`config.mk`:
```
export PLATFORM = ihp-sg13g2
export DESIGN_NAME = ifetch_pair_buffer
export DESIGN_NICKNAME = d
export VERILOG_FILES = /design/src/rtl/ifetch_pkg.sv /design/src/rtl/ifetch_fifo.sv /design/src/rtl/ifetch_pair_buffer.sv
export SDC_FILE = /design/constraint.sdc
export NUM_CORES = 1
export LEC_CHECK = 0
export ABC_AREA = 0
export BUFFER_PORTS_ARGS = -buffer_cell sg13g2_buf_2
export CORE_ASPECT_RATIO = 0.75
export CORE_MARGIN = 30
export CORE_UTILIZATION = 35
export CTS_BUF_LIST = sg13g2_buf_16
export DETAILED_ROUTE_END_ITERATION = 8
export GPL_TIMING_DRIVEN = 0
export PLACE_DENSITY_LB_ADDON = 0.15
export SLEW_MARGIN = 20
export SYNTH_ARGS = -nofsm -noshare
export SYNTH_HDL_FRONTEND = slang
export SYNTH_SLANG_ARGS = --single-unit
```
`constraint.sdc`:
```
create_clock -name clk -period 3.3 [get_ports clk]
set_input_delay 0.66 -clock clk [delete_from_list [all_inputs] [get_ports clk]]
set_output_delay 0.66 -clock clk [all_outputs]
set_load 0.03 [all_outputs]
```
`src/rtl/ifetch_pkg.sv`:
```
// ---------------------------------------------------------------------------
// ifetch_pkg
// Shared definitions for the instruction-fetch pair buffer:
//   IFETCH_ADDR_W / IFETCH_WORD_W : default word-address and word widths
//   state_e                       : fetch engine state (IDLE, RUN)
//   entry_t                       : one queued instruction word with its pc
//   pair_base()                   : even address of the pair holding an address
// ---------------------------------------------------------------------------
package ifetch_pkg;

  localparam int unsigned IFETCH_ADDR_W = 10;
  localparam int unsigned IFETCH_WORD_W = 10;

  typedef enum logic {
    ST_IDLE = 1'b0,
    ST_RUN  = 1'b1
  } state_e;

  // Queued word plus the address it was fetched from (default widths).
  typedef struct packed {
    logic [IFETCH_ADDR_W-1:0] pc;
    logic [IFETCH_WORD_W-1:0] word;
  } entry_t;

  // Even-aligned address of the word pair containing addr.
  function automatic logic [IFETCH_ADDR_W-1:0] pair_base(input logic [IFETCH_ADDR_W-1:0] addr);
    return {addr[IFETCH_ADDR_W-1:1], 1'b0};
  endfunction

endpackage

```
`src/rtl/ifetch_fifo.sv`:
```
// ---------------------------------------------------------------------------
// ifetch_fifo
// Synchronous word+pc FIFO with a 2-wide push and a 1-wide pop.
// The caller must never push more entries than o_free reports.
// Ports:
//   clk, rst_n                : clock, synchronous active-low reset
//   i_clr                     : drop all entries (wins over push/pop)
//   i_push_n                  : number of entries pushed this cycle (0/1/2)
//   i_push_word0/pc0          : first pushed entry (older)
//   i_push_word1/pc1          : second pushed entry (only when i_push_n == 2)
//   i_pop                     : remove the head (ignored when empty)
//   o_valid, o_word, o_pc     : head entry
//   o_free                    : number of free slots, from current occupancy
//   i_snoop_addr, o_snoop_hit : tag compare against all valid entries
//                               (only with IFETCH_SNOOP_EN defined)
// ---------------------------------------------------------------------------
module ifetch_fifo
  import ifetch_pkg::*;
#(
  parameter int unsigned ADDR_W = IFETCH_ADDR_W,
  parameter int unsigned WORD_W = IFETCH_WORD_W,
  parameter int unsigned DEPTH  = 4,
  localparam int unsigned PTR_W = $clog2(DEPTH),
  localparam int unsigned CNT_W = PTR_W + 1
) (
  input  logic              clk,
  input  logic              rst_n,
  input  logic              i_clr,
  input  logic [1:0]        i_push_n,
  input  logic [WORD_W-1:0] i_push_word0,
  input  logic [ADDR_W-1:0] i_push_pc0,
  input  logic [WORD_W-1:0] i_push_word1,
  input  logic [ADDR_W-1:0] i_push_pc1,
  input  logic              i_pop,
  output logic              o_valid,
  output logic [WORD_W-1:0] o_word,
  output logic [ADDR_W-1:0] o_pc,
  output logic [CNT_W-1:0]  o_free
`ifdef IFETCH_SNOOP_EN
  ,
  input  logic [ADDR_W-1:0] i_snoop_addr,
  output logic              o_snoop_hit
`endif
);

  logic [WORD_W-1:0] r_word [DEPTH];
  logic [ADDR_W-1:0] r_pc   [DEPTH];
  logic [PTR_W-1:0]  r_rd;
  logic [PTR_W-1:0]  r_wr;
  logic [CNT_W-1:0]  r_cnt;

  logic              w_pop;
  logic [PTR_W-1:0]  w_wr1;

  assign w_pop = i_pop && (r_cnt != '0);
  assign w_wr1 = r_wr + PTR_W'(1);

  // Head and occupancy views; storage is reset so the head reads 0 out of reset.
  assign o_valid = (r_cnt != '0);
  assign o_word  = r_word[r_rd];
  assign o_pc    = r_pc[r_rd];
  assign o_free  = CNT_W'(DEPTH) - r_cnt;

  // Storage, pointers and occupancy.
  always_ff @(posedge clk) begin
    if (!rst_n) begin
      r_rd  <= '0;
      r_wr  <= '0;
      r_cnt <= '0;
      for (int unsigned i = 0; i < DEPTH; i++) begin
        r_word[i] <= '0;
        r_pc[i]   <= '0;
      end
    end else if (i_clr) begin
      r_rd  <= '0;
      r_wr  <= '0;
      r_cnt <= '0;
    end else begin
      if (i_push_n != 2'd0) begin
        r_word[r_wr] <= i_push_word0;
        r_pc[r_wr]   <= i_push_pc0;
      end
      if (i_push_n == 2'd2) begin
        r_word[w_wr1] <= i_push_word1;
        r_pc[w_wr1]   <= i_push_pc1;
      end
      r_wr  <= r_wr + PTR_W'(i_push_n);
      r_rd  <= r_rd + PTR_W'(w_pop);
      r_cnt <= r_cnt + CNT_W'(i_push_n) - CNT_W'(w_pop);
    end
  end

`ifdef IFETCH_SNOOP_EN
  // Compare the snoop address against every occupied slot, oldest first.
  always_comb begin
    o_snoop_hit = 1'b0;
    for (int unsigned i = 0; i < DEPTH; i++) begin
      if ((CNT_W'(i) < r_cnt) && (r_pc[r_rd + PTR_W'(i)] == i_snoop_addr)) begin
        o_snoop_hit = 1'b1;
      end
    end
  end
`endif

endmodule

```
`src/rtl/ifetch_pair_buffer.sv`:
```
// ---------------------------------------------------------------------------
// ifetch_pair_buffer
// Instruction-fetch front end: drives the word-pair RAM port, unpacks each
// 20-bit pair read into single words, queues them toward decode and lets
// execute-stage stores take the RAM port with priority over fetch.
// Optional feature macro: IFETCH_SNOOP_EN -- an accepted store that hits a
// queued word (or the pair at the fetch pc) flushes the queue and refetches
// from the oldest discarded pc.
// Ports:
//   clk, rst_n                  : clock, synchronous active-low reset
//   start, start_addr           : begin fetching at start_addr
//   redirect, redirect_addr     : flush and refetch at branch target
//   st_valid/st_addr/st_data    : store request, st_ready = accepted
//   mem_addr/mem_we/mem_wdata   : RAM port (combinational)
//   mem_rdata                   : RAM pair read {odd, even}
//   ins_valid/ins_word/ins_pc   : queue head toward decode
//   ins_ready                   : decode consumes the head
// ---------------------------------------------------------------------------
module ifetch_pair_buffer
  import ifetch_pkg::*;
#(
  parameter int unsigned ADDR_W = IFETCH_ADDR_W,
  parameter int unsigned WORD_W = IFETCH_WORD_W,
  parameter int unsigned DEPTH  = 4
) (
  input  logic                clk,
  input  logic                rst_n,
  input  logic                start,
  input  logic [ADDR_W-1:0]   start_addr,
  input  logic                redirect,
  input  logic [ADDR_W-1:0]   redirect_addr,
  input  logic                st_valid,
  input  logic [ADDR_W-1:0]   st_addr,
  input  logic [WORD_W-1:0]   st_data,
  output logic                st_ready,
  output logic [ADDR_W-1:0]   mem_addr,
  output logic                mem_we,
  output logic [2*WORD_W-1:0] mem_wdata,
  input  logic [2*WORD_W-1:0] mem_rdata,
  output logic                ins_valid,
  output logic [WORD_W-1:0]   ins_word,
  output logic [ADDR_W-1:0]   ins_pc,
  input  logic                ins_ready
);

  localparam int unsigned CNT_W = $clog2(DEPTH) + 1;

  state_e            r_state;
  logic [ADDR_W-1:0] r_fetch_pc;

  logic              w_store;
  logic              w_load;
  logic              w_snoop;
  logic              w_clr;
  logic              w_fetch;
  logic              w_pop;
  logic [CNT_W-1:0]  w_need;
  logic [CNT_W-1:0]  w_free;
  logic [1:0]        w_push_n;
  logic [WORD_W-1:0] w_even;
  logic [WORD_W-1:0] w_odd;
  logic [WORD_W-1:0] w_push_word0;
  logic [ADDR_W-1:0] w_push_pc1;

  // Store/fetch port mux; stores win and are only blocked by reset.
  assign w_store   = st_valid && rst_n;
  assign st_ready  = w_store;
  assign mem_we    = w_store;
  assign mem_addr  = w_store ? st_addr : r_fetch_pc;
  assign mem_wdata = {st_data, WORD_W'(0)};

  // Pair unpack: an odd pc only needs the upper word of its pair.
  assign w_even       = mem_rdata[WORD_W-1:0];
  assign w_odd        = mem_rdata[2*WORD_W-1:WORD_W];
  assign w_need       = r_fetch_pc[0] ? CNT_W'(1) : CNT_W'(2);
  assign w_push_word0 = r_fetch_pc[0] ? w_odd : w_even;
  assign w_push_pc1   = r_fetch_pc + ADDR_W'(1);

`ifdef IFETCH_SNOOP_EN
  logic w_snoop_hit;
  // A store into a queued word, or into the pair about to be fetched, makes the queue stale.
  assign w_snoop = w_store &&
                   (w_snoop_hit ||
                    ((r_state == ST_RUN) && (st_addr[ADDR_W-1:1] == r_fetch_pc[ADDR_W-1:1])));
`else
  assign w_snoop = 1'b0;
`endif

  assign w_load  = start || redirect;
  assign w_clr   = w_load || w_snoop;
  // Free count is from current occupancy; a same-cycle pop does not make room.
  assign w_fetch = (r_state == ST_RUN) && !w_store && !w_clr && (w_free >= w_need);
  assign w_push_n = w_fetch ? 2'(w_need) : 2'd0;
  assign w_pop   = ins_valid && ins_ready && !w_clr;

  ifetch_fifo #(
    .ADDR_W (ADDR_W),
    .WORD_W (WORD_W),
    .DEPTH  (DEPTH)
  ) u_fifo (
    .clk          (clk),
    .rst_n        (rst_n),
    .i_clr        (w_clr),
    .i_push_n     (w_push_n),
    .i_push_word0 (w_push_word0),
    .i_push_pc0   (r_fetch_pc),
    .i_push_word1 (w_odd),
    .i_push_pc1   (w_push_pc1),
    .i_pop        (w_pop),
    .o_valid      (ins_valid),
    .o_word       (ins_word),
    .o_pc         (ins_pc),
    .o_free       (w_free)
`ifdef IFETCH_SNOOP_EN
    ,
    .i_snoop_addr (st_addr),
    .o_snoop_hit  (w_snoop_hit)
`endif
  );

  // Fetch engine: state and fetch pc. Redirect beats start beats snoop beats fetch.
  always_ff @(posedge clk) begin
    if (!rst_n) begin
      r_state    <= ST_IDLE;
      r_fetch_pc <= '0;
    end else begin
      if (w_load) begin
        r_state <= ST_RUN;
      end
      if (redirect) begin
        r_fetch_pc <= redirect_addr;
      end else if (start) begin
        r_fetch_pc <= start_addr;
      end else if (w_snoop) begin
        // Resume at the oldest discarded word; with nothing queued that is the fetch pc itself.
        r_fetch_pc <= ins_valid ? ins_pc : r_fetch_pc;
      end else if (w_fetch) begin
        r_fetch_pc <= r_fetch_pc + ADDR_W'(w_need);
      end
    end
  end

endmodule

```
* Yosys cells after proc, flatten, opt, wreduce, memory -nomap -nowiden
Memories as Yosys holds them, arrays and structs flattened. A register that Yosys moved wholly into a read port is not among the register bits. Index checks and enable logic that the tools add are counted.
Storage, ports and cells: register bits after elaboration 18, bits in latches 0, memory bits (writable) 80, memory bits (read-only) 0, memories kept 2
Memory list:
- u_fifo.r_pc | depth 4, width 10, read ports 1, clocked after memory_dff 1, wr ports 4, RTL line ifetch_fifo.sv:47 | logic [ADDR_W-1:0] r_pc [DEPTH];
- u_fifo.r_word | depth 4, width 10, read ports 1, clocked after memory_dff 1, wr ports 4, RTL line ifetch_fifo.sv:46 | logic [WORD_W-1:0] r_word [DEPTH];
Operators by class: add/subtract/negate cells 8, multiply operators 0, div/mod/pow operators 0, magnitude comparators 1, eq/ne operators 1, shift-type cells 0, mux-type cells 30, bitwise gates (word level) 1, reductions and logical operators 18
Operator list (count):
- 2-to-1 mux 10 bit | 9
- OR reduction 10 bit | 4
- 2-to-1 mux 2 bit | 8
- 2-to-1 mux 1 bit | 13
- adder 10 x 1 -> 10 bit (second input constant) | 1
- adder 10 x 2 -> 10 bit | 1
- logical AND 1 bit | 7
- nonzero test 3 bit | 2
- adder 3 x 2 -> 3 bit | 1
- greater-or-equal comparator 3 x 2 -> 1 bit | 1
- subtractor 3 x 1 -> 3 bit | 1
- subtractor 3 bit (first input constant) | 1
- adder 2 x 1 -> 2 bit | 1
- adder 2 x 1 -> 2 bit (second input constant) | 1
- adder 2 bit | 1
- == test 2 bit (second input constant) | 1
- zero test 1 bit | 2
- nonzero test 2 bit | 1
- OR reduction 2 bit | 1
- logical OR 1 bit | 1
- NOT 1 bit | 1

* Depth between registers and ports, before layout
Gate-level depths: netlist (run 1).
depth in word-level cells 13, mapped depth 9, mapped depth without buffers 5

* Cells and area by module
Synthesis (run 1) repeated with hierarchy kept, for this count alone.
Second synthesis, totals: cells, all modules 635, area total of the unflattened synthesis 11168.7 um2
Modules (own cells, without submodules):
- ifetch_fifo | instances 1, cells each 466, area an instance 8853.8 um2
- ifetch_pair_buffer | instances 1, cells each 169, area an instance 2314.9 um2

* Worst setup path after synthesis (run 1)
OpenSTA, ideal clock, no wires.
kind input to output, start input rst_n, end output st_ready, data arrival time 1383 ps, required time 2640 ps, path slack 1257 ps, stages 5, buffers on the path 3, cell sequence buf_2 nand2_1 buf_1 inv_1 buf_1
Between the ends: longest elaborated chain between the ends 1
Ends and longest elaborated chain:
- from (decl) | RTL line ifetch_pair_buffer.sv:27 | input logic rst_n,
- logical AND 1 bit | RTL line ifetch_pair_buffer.sv:66 | assign w_store = st_valid && rst_n;
- to (decl) | RTL line ifetch_pair_buffer.sv:35 | output logic st_ready,
No other way between the ends.

* Final worst setup path (run 1)
start input rst_n, end output mem_addr[3]
Between the ends: longest elaborated chain between the ends 2
Ends and longest elaborated chain:
- logical AND 1 bit | RTL line ifetch_pair_buffer.sv:66
- 2-to-1 mux 10 bit | RTL line ifetch_pair_buffer.sv:69 | assign mem_addr = w_store ? st_addr : r_fetch_pc;
- to (decl) | RTL line ifetch_pair_buffer.sv:36 | output logic [ADDR_W-1:0] mem_addr,
No other way between the ends.

==> results of run 1 <==
[cells by family after synthesis]
kind of cell	count (synthesis)
other cells	2
buf+inv	137
xor+xnor	5
mux	66
compound gates	144
flops	98
simple gates	161
[synth_stat cells (2+ instances only)]
cell type and instances:
buf_4 5, nand2_1 53, and3_1 4, inv_1 58, a21oi_1 10, nor2_1 11
mux2_1 46, nand3_1 41, nor3_1 3, and4_1 7, o21ai_1 74, buf_1 52
nand4_1 8, or2_1 4, nor2b_1 5, dfrbpq_1 98, a22oi_1 39, nand2b_1 5
xor2_1 2, mux4_1 20, buf_2 18, nand2_2 2, a221oi_1 9, nand3b_1 5
buf_8 4, a21o_1 11, xnor2_1 3, and2_1 11
[metrics by stage]
stage / total power, µW / hold slack, ns / cells / setup WS, ns / util, %
floorplan: 1780 / 0.266 / 719 / 1.26 / -
CTS: 3020 / 0.291 / 885 / 0.795 / 45.0
global route: 3080 / 0.308 / 885 / 0.731 / 45.0
finish: 3000 / 0.290 / 885 / 0.837 / 45.0
detailed placement: 1870 / 0.284 / 854 / 0.801 / 42.1
global placement: 1860 / 0.280 / 814 / 1.12 / 41.1
[layout make-up]
| class | instances | share of cell area, % |
|---|---|---|
| Tie cell | 108 | 5.94 |
| Inverter | 58 | 2.39 |
| Multi-Input combinational cell | 376 | 34.7 |
| Timing Repair Buffer | 135 | 8.74 |
| Clock buffer | 17 | 5.85 |
| Sequential cell | 98 | 36.4 |
| Buffer | 79 | 5.37 |
| Clock inverter | 14 | 0.578 |
[worst max-delay path, stage by stage]
cell	delay, ns
buf_2	0.07
buf_1	0.16
nand2_1	0.11
buf_1	0.16
buf_1	0.27
mux2_1	0.23
buf_2	0.13
[report_power, final]
group	internal, µW	switching [µW]	total, µW
clock	756	385	1140
combinational	85.3	142	227
sequential	1630	4.90	1630
[sequential cells by signal, summed over array words and instances (netlist names)]
register / cells
r_fetch_pc: 10
r_state: 1
u_fifo.r_cnt: 3
u_fifo.r_pc: 40
u_fifo.r_rd: 2
u_fifo.r_word: 40
u_fifo.r_wr: 2
[worst max-delay path by stage]
stage	endpoint	slack, ns	cells past startpoint
finish	mem_addr[3]	0.84	7
global route	mem_addr[3]	0.73	7
CTS	mem_addr[3]	0.79	7
detailed placement	mem_addr[3]	0.80	7
global placement	mem_addr[1]	1.12	5
floorplan	st_ready	1.26	5
[metal layers]
metal	GRT usage, %	vias up
Metal1	-	2654
Metal2	15.0	2335
Metal4	0.0783	2
Metal5	0	-
Metal3	12.8	144
==> impl_metrics.toml, run 1 <==
[cts]
cts_resized = 0
hold_buffers = 0
clock_latency_ns = 0.22
cts.sinks = 98
h-tree-depth = 4
cts-buffers-inserted = 17
clock_path_buffers = 2
cts_tree = "built"
cts_setup_buffers = 0
cts_root_buf = "buf_16"
clkTransAtPathRegs_ns = 0.03

[routing]
antenna_left = 0
wl_metal4_um = 1220
metal3WireLength_um = 14800
wl_per_cell_um = 32.9
vias_per_cell = 5.80
vias = 5135
drtIter0Drc = 287
drc = 0
routed_wl_um = 29100
drtPass1Iterations = 4
wl_metal2_um = 13100
routed.top_layer = "Metal5"

[sta]
period_needed_ns = 2.46
finalSetupTns_ns = 0
max_freq_ghz = 0.406
fin_skew_ns = 0.00762
fin_crit_sh_pct = 74.6
timing_hold_violations_final = 0
drv_fanout = 1
worst_slew_pin_slew_ns = 0.507
rsz0062_at_grt = "no"
report.final.slew_viol_count = 0
slew_headroom_pct = 79.8
finalSetupViolations = 0

[floorplan]
rows = 39
die_h_um = 209
die-area_um2 = 54300
initial_utilization_pct = 35.6
io_pins = 119
core_um2 = 29300
well_tap_count = 0
die_width_um = 259

[pwr]
p_per_area_nw_per_um2 = 228
vdd_drop_max_v = 0.00564
p_leak_uw = 1.07

[placed_design]
dp_hpwl_um = 23500
place_congestion = 0.587
numPortBuffers = 95
place_area_um2 = 12300

[finish]
ff_latch_area_um2 = 4800
fin_area_um2 = 13200
multi_input_area_um2 = 4580
layout.cells.most_common_list = "buf_2, dfrbpq_1, tiehi"
area_growth_pct = 26.6
n_fill_cell = 1805
final_common_cell = "buf_2"
num-nets-final = 939
num_antenna_cells = 0
layout-drive-gt1-share_pct = 16.2

[logic_synthesis]
synthSimpleGateAreaFrac_pct = 13.8
avgSynthCellArea_um2 = 17.0
syn-cell-area_um2 = 10400
netlist.area_leader.share_pct = 46.1
synth_seq_cells = 98
synthTopCellsByArea = "dfrbpq_1, mux2_1, mux4_1, o21ai_1, a22oi_1"
synth-xor-area-share_pct = 0.697
yosys_warnings = 1
yosysTopAreaCell = "dfrbpq_1"
synth_comb_area_leader = "multiplexers"
yosys_most_used_dff = "dfrbpq_1"
synth_compound_area_share_pct = 14.1
yosysSeqAreaShare_pct = 46.1
postSynthCellCount = 613
synth_cell_types = 33
synth_mux_area_share_pct = 15.3

[worst_setup_path]
r2r_slack_ns = 1.52
r2r-start = "u_fifo.r_cnt[0]"
end_kind = "output port"
cp-start-kind = "primary input"
crit_type = "primary input to output port"
crit_fanout = 8
crit_start = "rst_n"
arrival_ns = 1.80
rr_endpoint = "u_fifo.r_word[2][1]"
crit_required_ns = 2.64
rr_worst_depth = 10

[global_route]
antenna_found_initial = 0
grt_pass1_wl_um = 42000
first_global_vias = 5479
grt-ovfl-total = 0
grtUsageTotal_pct = 6.94
grt_max_degree = 17

[worst_hold_path]
hold_path_end = "u_fifo.r_word[2][4]"
min_path_cells = 2
holdCritStartpoint = "u_fifo.r_word[2][4]"
hold_path_class = "flop to flop"

[flow_run]
cap_viol_max_count = 0

[outcome]
status = "finished with violations"
violations = "fanout limit"
Power figures use the tool's default switching activity.
==> inputs of run 2 (changes only) <==
--- a/config.mk
+++ b/config.mk
@@ -5,7 +5,7 @@
 export SDC_FILE = /design/constraint.sdc
 export NUM_CORES = 1
 export LEC_CHECK = 0
-export ABC_AREA = 0
+export ABC_AREA = 1
 export BUFFER_PORTS_ARGS = -buffer_cell sg13g2_buf_2
 export CORE_ASPECT_RATIO = 0.75
 export CORE_MARGIN = 30
==> constraint.sdc (replaced) <==
create_clock -name clk -period 2.1 [get_ports clk]
set_input_delay 0.42 -clock clk [delete_from_list [all_inputs] [get_ports clk]]
set_output_delay 0.42 -clock clk [all_outputs]
set_load 0.03 [all_outputs]
==> run 2 against run 1 <==
Critical path type is now flop to flop. Power rose by 58%. Count of clock-buffer cells in the layout did not move. Synthesized cell count rose by 20%. Area after synthesis fell by 3.2%. First-iteration DRC count fell by 25%. Via count rose by 8.1%. The run still ends with fanout limit unresolved. Design area fell by 1.3%.
==> impl_metrics.toml, run 2 <==
[cts]
cts.sinks = 98
cts_tree = "built"
clock_latency_ns = 0.22
clock_path_buffers = 2
cts_root_buf = "buf_16"
h-tree-depth = 4
clkTransAtPathRegs_ns = 0.03
cts-buffers-inserted = 17

[worst_setup_path]
r2r_slack_ns = 0.14
crit_type = "flop to flop"
endpoint = "u_fifo.r_word[3][9]"
rr_worst_depth = 18
rr_endpoint = "u_fifo.r_word[3][9]"
r2r-start = "r_fetch_pc[0]"
crit_required_ns = 2.20
crit_fanout = 8
cp-start-kind = "flop"
end_kind = "flop"
crit_start = "r_fetch_pc[0]"
arrival_ns = 2.06

[logic_synthesis]
yosys_most_used_dff = "dfrbpq_1"
yosys_warnings = 1
netlist.area_leader.share_pct = 47.6
syn-cell-area_um2 = 10100
yosysMostFrequentCell = "nand2_1"
synth_commonest_cells = "nand2_1, dfrbpq_1, a21oi_1"
synth_seq_cells = 98
yosysSeqAreaShare_pct = 47.6
postSynthCellCount = 733
yosysTopAreaCell = "dfrbpq_1"
avgSynthCellArea_um2 = 13.8
synth_cell_types = 28
synthTopCellsByArea = "dfrbpq_1, nand2_1, a21oi_1, a22oi_1, o21ai_1"

[finish]
num_antenna_cells = 0
layout-drive-gt1-share_pct = 14.7
fin_area_um2 = 13000
num-nets-final = 1072
layout.cells.most_common_list = "nand2_1, buf_2, dfrbpq_1, tiehi, buf_1"
reg_top3 = "u_fifo.r_pc x40, u_fifo.r_word x40, r_fetch_pc x10"
n_fill_cell = 1777
final_common_cell = "nand2_1"
area_growth_pct = 29.1

[sta]
worst_slack_ns = 0.138
slew_headroom_pct = 88.2
fin_skew_ns = 0.00498
rsz0062_at_grt = "no"
drv_fanout = 1
fin_hold_ws_ns = 0.284
finalSetupViolations = 0
worst_slew_pin_slew_ns = 0.297
period_needed_ns = 1.96
report.final.slew_viol_count = 0
max_freq_ghz = 0.510
timing_hold_violations_final = 0
fin_crit_sh_pct = 93.4

[floorplan]
well_tap_count = 0
die-area_um2 = 53000
core_um2 = 28100
initial_utilization_pct = 35.9
io_pins = 119
die_h_um = 207
rows = 38
die_width_um = 256

[routing]
routed_wl_um = 29100
antenna_left = 0
drtIter0Drc = 214
drtPass1Iterations = 4
vias_per_cell = 5.45
vias = 5550
drc = 0
wl_per_cell_um = 28.6

[global_route]
grt_max_degree = 17
grtUsageTotal_pct = 7.30
grt-ovfl-total = 0
first_global_vias = 5876
grt_pass1_wl_um = 42400
antenna_found_initial = 0

[outcome]
status = "finished with violations"
violations = "fanout limit"

[worst_hold_path]
hold_path_class = "flop to flop"
holdCritStartpoint = "u_fifo.r_word[2][4]"

[placed_design]
place_congestion = 0.582
numPortBuffers = 98
pre_cts_ws_ns = -0.588
dp_hpwl_um = 23600
place_area_um2 = 12100

[flow_run]
cap_viol_max_count = 0

[pwr]
p_per_area_nw_per_um2 = 364
vdd_drop_max_v = 0.0136
p_leak_uw = 0.988
[run 2: metrics by stage]
step	std cells	total power (µW)	util [%]	setup TNS (ns)
3_3_place_gp	937	2930	41.8	-1.60
2_1_floorplan	839	2800	-	0
4_1_cts	1018	4750	46.2	0
6_report	1018	4730	46.4	0
5_1_grt	1018	4870	46.4	0
3_5_place_dp	983	2950	43.0	-25.04
[run 2: repair_timing]
| action | in CTS | in global routing |
|---|---|---|
| setup buffers | 4 | 0 |
| resized for setup | 8 | 13 |
| pin swaps | 4 | 2 |
| endpoints found under the setup margin | 59 | 56 |
| endpoints found under the hold margin | 0 | 0 |
| hold buffers | 0 | 0 |
[run 2: worst min-delay path by stage]
| stage | to | slack (ns) | cells after the start |
|---|---|---|---|
| global route | u_fifo.r_word[2][4] | 0.30 | 2 |
| global placement | u_fifo.r_pc[2][0] | 0.28 | 2 |
| CTS | u_fifo.r_word[2][1] | 0.29 | 2 |
| floorplan | u_fifo.r_pc[2][0] | 0.27 | 2 |
| finish | u_fifo.r_word[2][4] | 0.28 | 2 |
| detailed placement | u_fifo.r_word[2][1] | 0.28 | 2 |
[run 2: routing by layer]
metal / wire (µm) / vias up / share of wire, % / GRT usage, %
Metal1: - / 2949 / - / -
Metal2: 13100 / 2492 / 45 / 15.1
Metal3: 15100 / 96 / 52 / 13.9
Metal4: 656 / 13 / 2.3 / 0.214
Metal5: 240 / - / 0.83 / 0.0457
[run 2: layout make-up]
cell class                      instances  area [µm²]  share of cell area, %
Inverter                               69         388                   2.98
Tie cell                              108         784                   6.02
Sequential cell                        98        4800                   36.9
Clock buffer                           17         771                   5.92
Timing Repair Buffer                  148        1310                   10.1
Buffer                                 63         515                   3.96
Multi-Input combinational cell        501        4370                   33.6
Clock inverter                         14        76.2                  0.585
[run 2: kinds of logic (layout without fill, tap and decap cells)]
family	after synthesis	in the layout	synth area share [%]
compound gates	188	188	18.8
flops	98	98	47.6
buf+inv	132	311	8.96
xor+xnor	3	3	0.432
simple gates	310	310	24.1
other cells	2	108	0.144
[run 2: critical path, cell delays in order (launching register included)]
cell	delay, ns
dfrbpq_1	0.17
buf_2	0.08
buf_4	0.12
nor2_1	0.05
nand2_1	0.03
nand2_1	0.08
nor2_2	0.11
inv_4	0.08
nor2_2	0.08
nand3_1	0.15
nor2_2	0.13
inv_4	0.05
buf_2	0.13
nand2_2	0.06
buf_8	0.08
buf_4	0.11
buf_4	0.12
buf_4	0.13
o21ai_1	0.07
[run 2: where the power goes]
part           internal (µW)  switching, µW  total (µW)
Sequential              2580           19.2        2600
Clock                   1190            610        1800
Combinational            113            224         337
==> inputs of run 3 (changes only) <==
--- a/config.mk
+++ b/config.mk
@@ -8,7 +8,7 @@
 export ABC_AREA = 1
 export BUFFER_PORTS_ARGS = -buffer_cell sg13g2_buf_2
 export CORE_ASPECT_RATIO = 0.75
-export CORE_MARGIN = 30
+export CORE_MARGIN = 35
 export CORE_UTILIZATION = 35
 export CTS_BUF_LIST = sg13g2_buf_16
 export DETAILED_ROUTE_END_ITERATION = 8
==> run 3 against run 2 <==
The flow still finishes with violations (fanout limit). Final cell count is essentially flat. Combinational power is essentially flat. Non-clock buffer count grew 1. Sequential share of layout area shrank 0.062 points. Count of clock-buffer cells in the layout is the same. Clock skew grew 0.0071 ns. Flip-flop and latch count is the same.
==> impl_metrics.toml, run 3 (synthesized netlist as in run 2, its figures left out) <==
[floorplan]
core_um2 = 28100
die_width_um = 266
die-area_um2 = 57700
die_h_um = 217
initial_utilization_pct = 35.8
io_pins = 119
rows = 38
well_tap_count = 0

[sta]
drv_fanout = 1
finalSetupTns_ns = 0
worst_slew_pin_slew_ns = 0.286
worst_slack_ns = 0.121
period_needed_ns = 1.98
finalSetupViolations = 0
fin_crit_sh_pct = 94.2
timing_hold_violations_final = 0
slew_headroom_pct = 88.6
fin_skew_ns = 0.0121
max_freq_ghz = 0.505
rsz0062_at_grt = "no"
report.final.slew_viol_count = 0

[routing]
routed_wl_um = 29800
vias_per_cell = 5.45
vias = 5550
drtPass1Iterations = 4
drc = 0
wl_per_cell_um = 29.3
drtIter0Drc = 261
antenna_left = 0

[pwr]
vdd_drop_max_v = 0.00880
p_per_area_nw_per_um2 = 362
intPower_uw = 3880
p_sw_share_pct = 17.9
p_sw_uw = 847
combPwrFrac_pct = 7.2
p_total_uw = 4730
p_leak_uw = 0.988
p_clk_share_pct = 37.9
power_frac_seq_pct = 54.9

[finish]
reg_top3 = "u_fifo.r_pc x40, u_fifo.r_word x40, r_fetch_pc x10"
fin_area_um2 = 13000
layout.cells.most_common_list = "nand2_1, buf_2, dfrbpq_1, tiehi, buf_1"
num-nets-final = 1073
area_growth_pct = 29.4
num_antenna_cells = 0
layout-drive-gt1-share_pct = 14.7
final_common_cell = "nand2_1"

[cts]
hold_buffers = 0
clock_latency_ns = 0.22
cts_tree = "built"
cts.sinks = 98
cts-buffers-inserted = 17
cts_root_buf = "buf_16"
clock_path_buffers = 2
h-tree-depth = 4
clkTransAtPathRegs_ns = 0.03

[global_route]
grt_pass1_wl_um = 42900
grt_max_degree = 17
first_global_vias = 5936
antenna_found_initial = 0
grt-ovfl-total = 0
grtUsageTotal_pct = 6.75

[worst_setup_path]
end_kind = "flop"
cp-start-kind = "flop"
crit_type = "flop to flop"
crit_fanout = 8
arrival_ns = 2.07
crit_required_ns = 2.19

[placed_design]
place_area_um2 = 12100
place_congestion = 0.564
numPortBuffers = 98
pre_cts_ws_ns = -0.612
dp_hpwl_um = 24200

[worst_hold_path]
hold_path_class = "flop to flop"

[flow_run]
cap_viol_max_count = 0

[outcome]
violations = "fanout limit"
status = "finished with violations"
run 3: changes by cell type in the layout (fill, tap and decap cells not counted), sizes merged:
cell and delta:
buf +1
run 3: layer usage:
| metal | track usage [%] | vias to the layer above | wire length (µm) |
|---|---|---|---|
| Metal1 | - | 2944 | - |
| Metal2 | 13.8 | 2485 | 13100 |
| Metal3 | 13.2 | 117 | 15600 |
| Metal4 | 0.0583 | 4 | 1070 |
| Metal5 | 0 | - | 17 |
run 3: worst paths after layout:
path,cells past startpoint,startpoint,end,slack [ns]
worst max-delay path,18,r_fetch_pc[0],u_fifo.r_pc[3][6],0.12
worst min-delay path,2,u_fifo.r_word[2][6],u_fifo.r_word[2][6],0.29
worst max register to register,18,r_fetch_pc[0],u_fifo.r_pc[3][6],0.12
worst min register to register,2,u_fifo.r_word[2][6],u_fifo.r_word[2][6],0.29
run 3: power groups by stage:
stage | combinational (µW) | clock (µW) | sequential (µW)
after floorplan | 193 | 0 | 2610
after global placement | 314 | 0 | 2620
after detailed placement | 330 | 0 | 2620
after CTS | 335 | 1820 | 2600
after global routing | 375 | 1880 | 2600
final | 340 | 1790 | 2600
run 3: through the flow:
step	instances	hold slack, ns	util [%]
floorplan	839	0.266	-
global placement	937	0.278	41.7
detailed placement	983	0.280	42.9
CTS	1017	0.288	46.1
global route	1019	0.302	46.4
finish	1019	0.286	46.4
run 3: area by class of cell:
type,instances,area [µm²]
Tie cell,108,784
Inverter,69,388
Fill cell,1785,15100
Buffer,63,515
Timing Repair Buffer,149,1320
Clock inverter,14,76.2
Multi-Input combinational cell,501,4380
Sequential cell,98,4800
Clock buffer,17,771
run 3: worst max-delay path, cell delays in order, from the launching register on:
cell	delay (ns)
dfrbpq_1	0.17
buf_2	0.09
buf_4	0.12
nor2_1	0.05
nand2_1	0.03
nand2_1	0.08
nor2_2	0.11
inv_4	0.08
nor2_2	0.09
nand3_1	0.17
nor2_2	0.13
inv_4	0.05
buf_4	0.11
nand2_2	0.06
buf_8	0.08
buf_4	0.12
buf_4	0.11
buf_4	0.13
o21ai_1	0.08
run 3: repair_timing:
action,CTS,global route
setup buffers,3,2
gates resized for setup,11,12
endpoints found under the setup margin,62,54
pin swaps,3,3
